$ cat config.mk
export PLATFORM = asap7
export DESIGN_NAME = fifo_pull_stage
export DESIGN_NICKNAME = d
export VERILOG_FILES = /design/src/rtl/fifo_stream_pkg.sv /design/src/rtl/fifo_skid_buf.sv /design/src/rtl/fifo_pull_stage.sv
export SDC_FILE = /design/constraint.sdc
export NUM_CORES = 1
export LEC_CHECK = 0
export ABC_AREA = 1
export BUFFER_PORTS_ARGS = -buffer_cell BUFx2_ASAP7_75t_R
export CORE_MARGIN = 1
export CORE_UTILIZATION = 50
export CORNER = BC
export CTS_CLUSTER_DIAMETER = 20
export CTS_CLUSTER_SIZE = 30
export DETAILED_ROUTE_END_ITERATION = 7
export MAX_ROUTING_LAYER = M5
export PLACE_DENSITY = 0.74
export SLEW_MARGIN = 20
export SYNTH_ARGS = -nofsm -noshare
export SYNTH_HDL_FRONTEND = slang
export SYNTH_HIERARCHICAL = 1
export SYNTH_MINIMUM_KEEP_SIZE = 0
export SYNTH_SLANG_ARGS = --single-unit
export TNS_END_PERCENT = 1
$ cat constraint.sdc
# times in ps, capacitances in fF
create_clock -name clk -period 561 [get_ports clk]
set_input_delay 56.1 -clock clk [delete_from_list [all_inputs] [get_ports clk]]
set_output_delay 56.1 -clock clk [all_outputs]
set_load 2 [all_outputs]
$ cat src/rtl/fifo_stream_pkg.sv
// Shared definitions for the fifo drain stream stage.
//   BUSW_DEF  - default data width, matching the fifo bus width
//   SKID_DEF  - default skid buffer depth
//   CNT_W_DEF - default transfer counter width
//   data_t    - one data word at the default width
//   ptr_width - skid buffer pointer width, $clog2(SKID), never below 1
//   occ_width - width needed to hold an occupancy of 0..SKID
package fifo_stream_pkg;

  localparam int BUSW_DEF  = 32;
  localparam int SKID_DEF  = 2;
  localparam int CNT_W_DEF = 16;

  typedef logic [BUSW_DEF-1:0] data_t;

  function automatic int ptr_width(input int skid);
    return (skid > 1) ? $clog2(skid) : 1;
  endfunction

  function automatic int occ_width(input int skid);
    return $clog2(skid + 1);
  endfunction

endpackage

$ cat src/rtl/fifo_skid_buf.sv
// Small circular register file that absorbs the fifo read latency.
// Ports:
//   clk     in   rising-edge clock
//   rst     in   asynchronous active-low reset, clears contents and pointers
//   wr_en   in   store wr_data at the write pointer
//   wr_data in   word to store
//   rd_en   in   retire the word at the read pointer (only when occ != 0)
//   rd_data out  word at the read pointer
//   occ     out  number of stored words, 0..SKID
module fifo_skid_buf
  import fifo_stream_pkg::*;
#(
  parameter int BUSW = BUSW_DEF,
  parameter int SKID = SKID_DEF,
  localparam int PTR_W = ptr_width(SKID),
  localparam int OCC_W = occ_width(SKID)
) (
  input  logic             clk,
  input  logic             rst,
  input  logic             wr_en,
  input  logic [BUSW-1:0]  wr_data,
  input  logic             rd_en,
  output logic [BUSW-1:0]  rd_data,
  output logic [OCC_W-1:0] occ
);

  logic [BUSW-1:0]  mem [SKID];
  logic [PTR_W-1:0] wr_ptr;
  logic [PTR_W-1:0] rd_ptr;

  // Pointers wrap explicitly so depths that are not a power of two work.
  function automatic logic [PTR_W-1:0] ptr_next(input logic [PTR_W-1:0] p);
    return (p == PTR_W'(SKID - 1)) ? '0 : p + 1'b1;
  endfunction

  // Storage, pointers and occupancy. Reset clears the contents too so no
  // stale word can surface on rd_data after reset.
  always_ff @(posedge clk or negedge rst) begin
    if (!rst) begin
      for (int i = 0; i < SKID; i++) begin
        mem[i] <= '0;
      end
      wr_ptr <= '0;
      rd_ptr <= '0;
      occ    <= '0;
    end else begin
      if (wr_en) begin
        mem[wr_ptr] <= wr_data;
        wr_ptr      <= ptr_next(wr_ptr);
      end
      if (rd_en) begin
        rd_ptr <= ptr_next(rd_ptr);
      end
      if (wr_en && !rd_en) begin
        occ <= occ + 1'b1;
      end else if (!wr_en && rd_en) begin
        occ <= occ - 1'b1;
      end
    end
  end

  assign rd_data = mem[rd_ptr];

endmodule

$ cat src/rtl/fifo_pull_stage.sv
// Drain stage for the fifo: pulls words with pull/empty/dataout and presents
// them on a valid/ready stream, sustaining one word per clock.
// Ports:
//   clk       in   rising-edge clock
//   rst       in   asynchronous active-low reset
//   empty     in   fifo empty flag (combinational from the fifo)
//   dataout   in   fifo read data, valid the clock after pull
//   pull      out  fifo read strobe
//   out_valid out  stream word available
//   out_ready in   consumer accepts the word
//   out_data  out  stream word
//   xfer_cnt  out  number of accepted stream words, wraps
module fifo_pull_stage
  import fifo_stream_pkg::*;
#(
  parameter int BUSW  = BUSW_DEF,
  parameter int SKID  = SKID_DEF,
  parameter int CNT_W = CNT_W_DEF
) (
  input  logic             clk,
  input  logic             rst,
  input  logic             empty,
  input  logic [BUSW-1:0]  dataout,
  output logic             pull,
  output logic             out_valid,
  input  logic             out_ready,
  output logic [BUSW-1:0]  out_data,
  output logic [CNT_W-1:0] xfer_cnt
);

  localparam int OCC_W = occ_width(SKID);
  localparam int SUM_W = OCC_W + 1;

  logic             inflight;
  logic             pop;
  logic [OCC_W-1:0] occ;
  logic [SUM_W-1:0] projected;

  assign out_valid = (occ != '0);
  assign pop       = out_valid & out_ready;

  // Occupancy once the in-flight word lands and this clock's pop retires.
  // Crediting the pop is what keeps a 2-entry buffer at full throughput.
  // pop implies occ >= 1, so the subtraction never underflows.
  assign projected = SUM_W'(occ) + SUM_W'(inflight) - SUM_W'(pop);
  assign pull      = rst & ~empty & (projected < SUM_W'(SKID));

  // Registered copy of pull: the fifo word arrives on dataout one clock later.
  always_ff @(posedge clk or negedge rst) begin
    if (!rst) begin
      inflight <= 1'b0;
    end else begin
      inflight <= pull;
    end
  end

  // Accepted-word counter, wraps naturally at 2^CNT_W.
  always_ff @(posedge clk or negedge rst) begin
    if (!rst) begin
      xfer_cnt <= '0;
    end else if (pop) begin
      xfer_cnt <= xfer_cnt + 1'b1;
    end
  end

  fifo_skid_buf #(
    .BUSW (BUSW),
    .SKID (SKID)
  ) u_buf (
    .clk     (clk),
    .rst     (rst),
    .wr_en   (inflight),
    .wr_data (dataout),
    .rd_en   (pop),
    .rd_data (out_data),
    .occ     (occ)
  );

  // The pull rule must keep a landing word from ever meeting a full buffer.
  a_no_overflow: assert property (@(posedge clk) disable iff (!rst)
                                  !(inflight && (occ == OCC_W'(SKID))));

  // An empty fifo is never read.
  a_no_empty_pull: assert property (@(posedge clk) disable iff (!rst)
                                    !(pull && empty));

endmodule

# == Word level (Yosys, flattened, before mapping) ==
# Index checks and enable logic that the tools add are counted.
# word_totals
regBits,85
in_bits,36
out_inout_bits,50
elab_cells,41
# op_classes
addsub,7
magnitude_cmp,4
n_mux,10
n_bitwise,6
n_reduce_logical,7
# op_table
cell,count
32-bit two-way mux,4
64-bit bitwise mux,1
32-bit demux with 1-bit select,1
16-bit by 1-bit adder with 16-bit output (second input constant),1
2-bit >= comparator (second input constant),2
2-bit two-way mux,2
1-bit NOT with 2-bit output,2
2-bit nonzero test,2
2-bit by 1-bit adder with 3-bit output,1
1-bit AND,3
1-bit logical AND,3
3-bit by 2-bit less-than comparator with 1-bit output (second input constant),1
3-bit by 1-bit subtractor with 3-bit output,1
1-bit adder (second input constant),2
2-bit by 1-bit adder with 2-bit output (second input constant),1
1-bit zero test,2
2-bit by 1-bit less-than comparator with 1-bit output (second input constant),1
1-bit two-way mux,2
2-bit by 1-bit subtractor with 2-bit output (second input constant),1
1-bit NOT,1

# == Depth between registers and ports, before layout ==
# Gate-level depths: netlist (run 1).
# depth
ltp_word,6
depth_mapped,7
ltp_nobuf,7

# == Cells and area by module ==
# The synthesis (run 1) kept the hierarchy.
# by_module_without_submodules
module,instances,cells_each,area_each_um2,seq_area_each_um2
fifo_skid_buf,1,328,48.741,25.777
fifo_pull_stage,1,112,15.192,6.444

# == Worst setup path before layout (run 1) ==
# No wires, ideal clock.
# synth_path
path_type,register to register
startpoint,reg u_buf.occ[0]
endpoint,reg u_buf.occ[1]
setup_ps,14.7
arrival_time_ps,185.5
t_required_ps,546.3
path_slack_ps,360.8
stages_incl_launch_ff,8
path_buffers,0
period_less_slack_ps,200.2
cell_sequence,DFFASRHQNx1 -> INVx1 -> OAI21x1 -> INVx1 -> NOR2x1 -> NAND2x1 -> NAND2x1 -> XOR2x2
# synth_via
elab_chain_cells,5
word_cells_on_any_way,10
classes_between,add/sub (2); mux (2); bitwise (1); reduce/logical (5)
# synth_rtl
item,line,source
start: declaration,fifo_skid_buf.sv:24,output logic [OCC_W-1:0] occ
start signal: assignment,fifo_skid_buf.sv:55,occ <= occ + 1'b1;
start signal: assignment,fifo_skid_buf.sv:57,occ <= occ - 1'b1;
2-bit nonzero test *,fifo_pull_stage.sv:39,assign out_valid = (occ != '0);
1-bit AND *,fifo_pull_stage.sv:40,assign pop = out_valid & out_ready;
named net pop,fifo_pull_stage.sv:35,logic pop;
1-bit zero test,fifo_skid_buf.sv:54,if (wr_en && !rd_en) begin
1-bit logical AND,fifo_skid_buf.sv:54,
2-bit two-way mux or 2-bit nonzero test (tied branches),-,
# Mark *: on every way through the listed nets, which the timed path passes. The rest lies on a longest branch. The select of a mux whose other input is x is not followed.
# A chain may end at the register's enable or synchronous reset.

# == Final worst setup path (run 1) ==
# layout_path
startpoint,reg u_buf.rd_ptr
endpoint,out out_data[2]
# layout_via
elab_chain_cells,4
# layout_rtl
item,line,source
start: declaration,fifo_skid_buf.sv:29,logic [PTR_W-1:0] rd_ptr;
start signal: assignment,fifo_skid_buf.sv:52,rd_ptr <= ptr_next(rd_ptr);
1-bit NOT with 2-bit output (not written as such),fifo_skid_buf.sv:62,assign rd_data = mem[rd_ptr];
32-bit two-way mux (not written as such) (3 in a row),fifo_skid_buf.sv:62,
end: declaration,fifo_pull_stage.sv:27,"output logic [BUSW-1:0] out_data,"
# No other way between the ends. The select of a mux whose other input is x is not followed.

==> results of run 1 <==
registers in the layout, indices dropped and copies added, names as in the netlist:
| signal | count |
|---|---|
| u_buf/occ | 2 |
| inflight | 1 |
| u_buf/rd_ptr | 1 |
| xfer_cnt | 16 |
| u_buf/mem | 64 |
| u_buf/wr_ptr | 1 |
metal layers:
layer	vias up	track usage	wire length, um
M2	2218	0.1799	444
M4	59	0.01880	67
M7	-	-	0
M5	0	0.03061	46
M6	0	-	0
M3	199	0.1599	539
M1	1590	-	-
layout make-up:
type,count,area share
timing repair buffer,87,0.08405
clock inverter,1,0.0009617
inverter,60,0.03539
multi-input combinational,272,0.3462
tap,82,0.03154
sequential,85,0.4251
clock buffer,15,0.02770
tie,85,0.04905
logic make-up after synthesis:
| group | after synthesis | share of synthesized area |
|---|---|---|
| buffers and inverters | 81 | 0.08415 |
| AND/OR/NAND/NOR | 152 | 0.2185 |
| flip-flops | 85 | 0.5040 |
| other | 2 | 0.001368 |
| AO/OA/AOI/OAI | 104 | 0.1519 |
| XOR/XNOR | 16 | 0.04014 |
cell usage in the layout, fill, tap and decap left out, types with 9 or more instances in the layout:
cell         synthesis  layout
OA21x2              32      32
BUFx4                0       9
NAND2x1             49      49
DFFASRHQNx1         85      85
NOR2x1              83      83
INVx1               57      57
TIEHIx1              2      85
BUFx2                7      86
AO21x1              67      67
XOR2x2              14      14
report_power, final:
part / switching (mW) / internal [mW] / total [mW] / leakage (nW)
Combinational: 0.320 / 0.353 / 0.673 / 23.9
Sequential: 0.110 / 0.392 / 0.502 / 10.1
Clock: 0.0761 / 0.0973 / 0.173 / 1.84
Total: 0.505 / 0.842 / 1.35 / 35.8
metrics by stage:
step                      cell area, um^2  std cells  power [mW]
after floorplan                     67.56        523       1.047
after global placement              73.63        671       1.173
after detailed placement            73.63        671       1.183
after CTS                           75.80        687       1.355
after global routing                75.80        687       1.399
final                               75.80        687       1.348
how the worst max path moves through the flow:
stage	to	slack, ps
4_1_cts	out_data[2]	247
6_report	out_data[2]	234
3_5_place_dp	out_data[31]	299
2_1_floorplan	u_buf/occ[1]$_DFFE_PN0P_	361
3_3_place_gp	out_data[4]	304
5_1_grt	out_data[13]	235
==> metrics.cfg, run 1 <==
[routing]
final_antenna_net_count = 0
via_per_inst = 5.918
routed_wl_um = 1097
wl_per_cell_um = 1.597
drt_iter0_markers = 75
first_pass_iters = 4
remaining_drc_errors = 0
vias = 4066

[worst_setup_path]
cp_top_family = flip-flops
arrival_ps = 270
slowest_stage = DFFASRHQNx1
r2r-start = inflight$_DFF_PN0_
slowest_delay_ps = 79
cp.required_ps = 505
rr_worst_depth = 5
path_cells = BUFx3 -> NOR2x1 -> AO21x1 -> BUFx2
crit_buf_inv = 2
crit_cells = 4
cp-start-kind = register
critical_path.endpoint_type = output pin
worstPathMaxFanout = 52
regToRegSetupSlack_ps = 286
crit_start = u_buf/rd_ptr$_DFFE_PN0P_
worst_r2r_endpoint = u_buf/mem[19]$_DFFE_PN0P_
crit_type = reg -> out

[synthesis]
synthDominantCellAreaShare = 0.5040
yosysUniqueCellTypes = 26
syn_area_um2 = 63.93
yosysTopAreaCell = DFFASRHQNx1
ys_ff_latch = 85
synthTopCellsByArea = DFFASRHQNx1 50%, NOR2x1 11%, AO21x1 9.2%, NAND2x1 6.7%, OA21x2 5.1%
synth_ff_type = DFFASRHQNx1
synth_common_cells = 85 x DFFASRHQNx1, 83 x NOR2x1, 67 x AO21x1
syn_area_per_cell_um2 = 0.1453
yosysSeqAreaShare = 0.5040
postSynthCellCount = 440
synth_warnings = 33
async_flop_share = 1.000
synth.most_common_cell = DFFASRHQNx1

[cts]
clkTransAtPathRegs_ps = 20
cts_max_level = 3
root_buffer = BUFx4
clock_latency_ps = 47
cts_setup_buffers = 0
cts_buffers = 9
ctsHoldBuffers = 0
cts_buffer_depth = 2
clock-sinks = 85
ctsResizeCount = 0
cts_tree = done

[die]
fp.dieW_um = 13.31
core_area_um2 = 124.3
io_pins = 86
initial_utilization = 0.5142
die_y_um = 13.31
die-area_um2 = 177.1
core.rowCount = 41

[worst_hold_path]
worstHoldEndpoint = u_buf/mem[40]$_DFFE_PN0P_
hold_path_class = in -> reg
min_from = dataout[8]
whs_path_depth = 2

[placement]
io_buffer_count = 85
gp_congestion = 0.5478
dp_slack_ps = 299.4
post-dp-hpwl_um = 773.5

[outcome]
status = finished, final reports clean

[global_route]
grt_overflow_total = 0
grt_pass1_wl_um = 1859
grt_usage = 0.1034
grt_pass1_vias = 4023
grt_max_degree = 65

[cells_and_area]
drive_gt1_frac = 0.2744
num_antenna_cells = 0
regArea_um2 = 32.22
area_growth_pct = 18.56
multi_input_area_um2 = 26.24
nets = 636
final_core_util = 0.6096
fill_cells = 715

[flow_run]
drv_cap = 0

[power]
power-per-cell-area_mw_per_mm2 = 17780
vdd_ir_drop_max_v = 0.008587
leakagePower_nw = 35.75

[timing]
finalSetupViolations = 0
fmax_mhz = 3063
drv_slew = 0
finClkSkew_ps = 3.019
setup_tns_ps = 0
fin_crit_sh = 0.5820
setup_ws_ps = 234.5
min_period_ps = 326.5
whs_ps = 20.31
hold_viol = 0
max_slew.worst_pin.slew_ps = 291.9
relSlewSlack = 0.08790
rsz0062_at_grt = false

No activity file was read; power rests on OpenSTA's default activity.
==> run 2, diff against run 1 <==
ABC_AREA = 0   (was 1)
clock period = 305 ps   (was 561 ps; I/O delays follow)
==> run 2 against run 1 <==
  * Die area decreased by 3.1%
  * Combinational power increased by 55%
  * Hold slack got worse by 13 ps
  * Global-route usage increased by 0.66 points
  * Non-clock buffer count increased by 37
  * Critical path depth unchanged
  * Sequential share of layout area increased by 0.17 points
  * Largest power group unchanged
  * Highest routed layer unchanged
==> metrics.cfg, run 2 <==
[cts]
cts_max_level = 3
cts_tree = done
root_buffer = BUFx4
cts_buffers = 9
clkTransAtPathRegs_ps = 20
cts_buffer_depth = 2
cts_setup_buffers = 0
ctsHoldBuffers = 34
clock-sinks = 85
clock_latency_ps = 48
ctsResizeCount = 0

[cells_and_area]
largest_register_ffs = 64
num_antenna_cells = 0
area_growth_pct = 22.61
nets = 643
reg.largest.list = u_buf/mem: 64 flops, xfer_cnt: 16 flops, u_buf/occ: 2 flops
fin_cells = 692
layout_common_cells = 120 x BUFx2, 85 x DFFASRHQNx1, 85 x TIEHIx1, 67 x AO21x1, 55 x INVx1
final_common_cell = BUFx2
top_register = u_buf/mem
multi_input_area_um2 = 23.79
drive_gt1_frac = 0.3268
fill_cells = 669
regArea_um2 = 32.22

[synthesis]
ys_ff_latch = 85
async_flop_share = 1.000
synth_ff_type = DFFASRHQNx1
synthDominantCellAreaShare = 0.5233
yosysUniqueCellTypes = 28
postSynthCellCount = 415
yosysTopAreaCell = DFFASRHQNx1
synth_warnings = 33
synthTopCellsByArea = DFFASRHQNx1 52%, AO21x1 9.5%, OA21x2 5.5%, NAND2x1 4.8%, AND3x1 4.7%
syn_area_um2 = 61.57
synth_common_cells = 85 x DFFASRHQNx1, 67 x AO21x1, 55 x INVx1
syn_area_per_cell_um2 = 0.1484
synth.most_common_cell = DFFASRHQNx1
yosysSeqAreaShare = 0.5233

[timing]
max_slew.worst_pin.slew_ps = 175.9
fin_crit_sh = 0.8107
fmax_mhz = 4044
min_period_ps = 247.3
drv_slew = 0
finalSetupViolations = 0
rsz0062_at_grt = false
hold_viol = 0
setup_tns_ps = 0
relSlewSlack = 0.4504
finClkSkew_ps = 3.234

[flow_run]
drv_cap = 0

[worst_setup_path]
critical_path.endpoint_type = output pin
worstPathMaxFanout = 50
crit_type = reg -> out
cp-start-kind = register
cp.required_ps = 275
arrival_ps = 217

[routing]
routed_wl_um = 1144
final_antenna_net_count = 0
drt_iter0_markers = 115
wl_m3_um = 563
via_per_inst = 6.084
first_pass_iters = 3
wl_per_cell_um = 1.653
wl_m2_um = 438
remaining_drc_errors = 0
vias = 4210
m4_length_um = 91

[die]
initial_utilization = 0.5150
die-area_um2 = 171.5
fp.dieW_um = 13.10
core.rowCount = 40
io_pins = 86
core_area_um2 = 119.6
die_y_um = 13.10

[placement]
io_buffer_count = 85
post-dp-hpwl_um = 774.6
gp_congestion = 0.5597
place_inst = 642

[power]
leakagePower_nw = 34.69
power-per-cell-area_mw_per_mm2 = 27220
vdd_ir_drop_max_v = 0.01225

[global_route]
top_usage_layer = M2
use_m2 = 0.1912
grt_pass1_wl_um = 1862
use_m4 = 0.02274
grt_pass1_vias = 4092
grt_max_degree = 86
grt_overflow_total = 0
grt_usage = 0.1100
m3_usage = 0.1699

[worst_hold_path]
hold_path_class = in -> reg

[outcome]
status = finished, final reports clean

[run 2: changes by cell type after synthesis, sizes merged, moves of 4 or more]
cell	previous run	this run
NOR2	84	33
XOR2	14	0
NAND2	50	34
OR3	0	8
AND2	8	3
XNOR2	2	18
AND3	0	33
OR4	1	5
BUF	21	26
NAND3	5	0
[run 2: path summary, 6_finish.rpt]
check | from | to | slack, ps | cells after the start
min reg2reg | xfer_cnt[15]$_DFFE_PN0P_ | xfer_cnt[15]$_DFFE_PN0P_ | 44 | 2
max reg2reg | inflight$_DFF_PN0_ | u_buf/mem[27]$_DFFE_PN0P_ | 99 | 3
max | u_buf/rd_ptr$_DFFE_PN0P_ | out_data[15] | 58 | 4
min | dataout[16] | u_buf/mem[48]$_DFFE_PN0P_ | 7 | 3
min in group asynchronous | rst | u_buf/mem[60]$_DFFE_PN0P_ | 8 | 2
max in group asynchronous | rst | u_buf/mem[38]$_DFFE_PN0P_ | 265 | 2
[run 2: cells by family (layout without fill, tap and decap cells)]
group           Yosys count  in the layout  share of synthesized area
xor+xnor                 18             18                    0.04783
simple gates            123            123                     0.1793
other cells               2             85                   0.001421
compound gates          104            104                     0.1594
buf+inv                  83            197                    0.08880
flops                    85             85                     0.5233
[run 2: through the flow]
stage	utilization	area (um^2)	total power, mW	hold WS, ps	setup slack, ps
6_report	0.6315	75.50	2.055	7.423	57.75
5_1_grt	0.6315	75.50	2.132	5.083	47.93
4_1_cts	0.6315	75.50	2.064	6.646	56.73
3_5_place_dp	0.5962	71.28	1.793	42.79	106.4
3_3_place_gp	0.5962	71.28	1.778	42.06	108.1
2_1_floorplan	-	65.20	1.581	13.60	122.2
[run 2: power by group]
group	leakage (nW)	switching [mW]	internal [mW]	total, mW
combinational	23.8	0.502	0.539	1.04
clock	1.33	0.141	0.124	0.265
sequential	9.58	0.113	0.636	0.749
[run 2: cell type report]
type / count / share of cell area
Clock buffer: 13 / 0.02008
Clock inverter: 3 / 0.002897
Inverter: 57 / 0.03341
Multi-Input combinational cell: 245 / 0.3152
Sequential cell: 85 / 0.4268
Tap cell: 80 / 0.03090
Tie cell: 85 / 0.04925
Timing Repair Buffer: 124 / 0.1215
[run 2: layer usage]
metal,part of all wire,vias to the layer above
M4,0.080,56
M5,0.045,0
M2,0.38,2291
M6,0,0
M1,-,1620
M7,0,-
M3,0.49,243
[run 2: worst max-delay path, stage by stage (launching register included)]
cell and delay, ps:
DFFASRHQNx1 45, BUFx3 38, NAND2x1 27, OA21x2 19
BUFx2 15
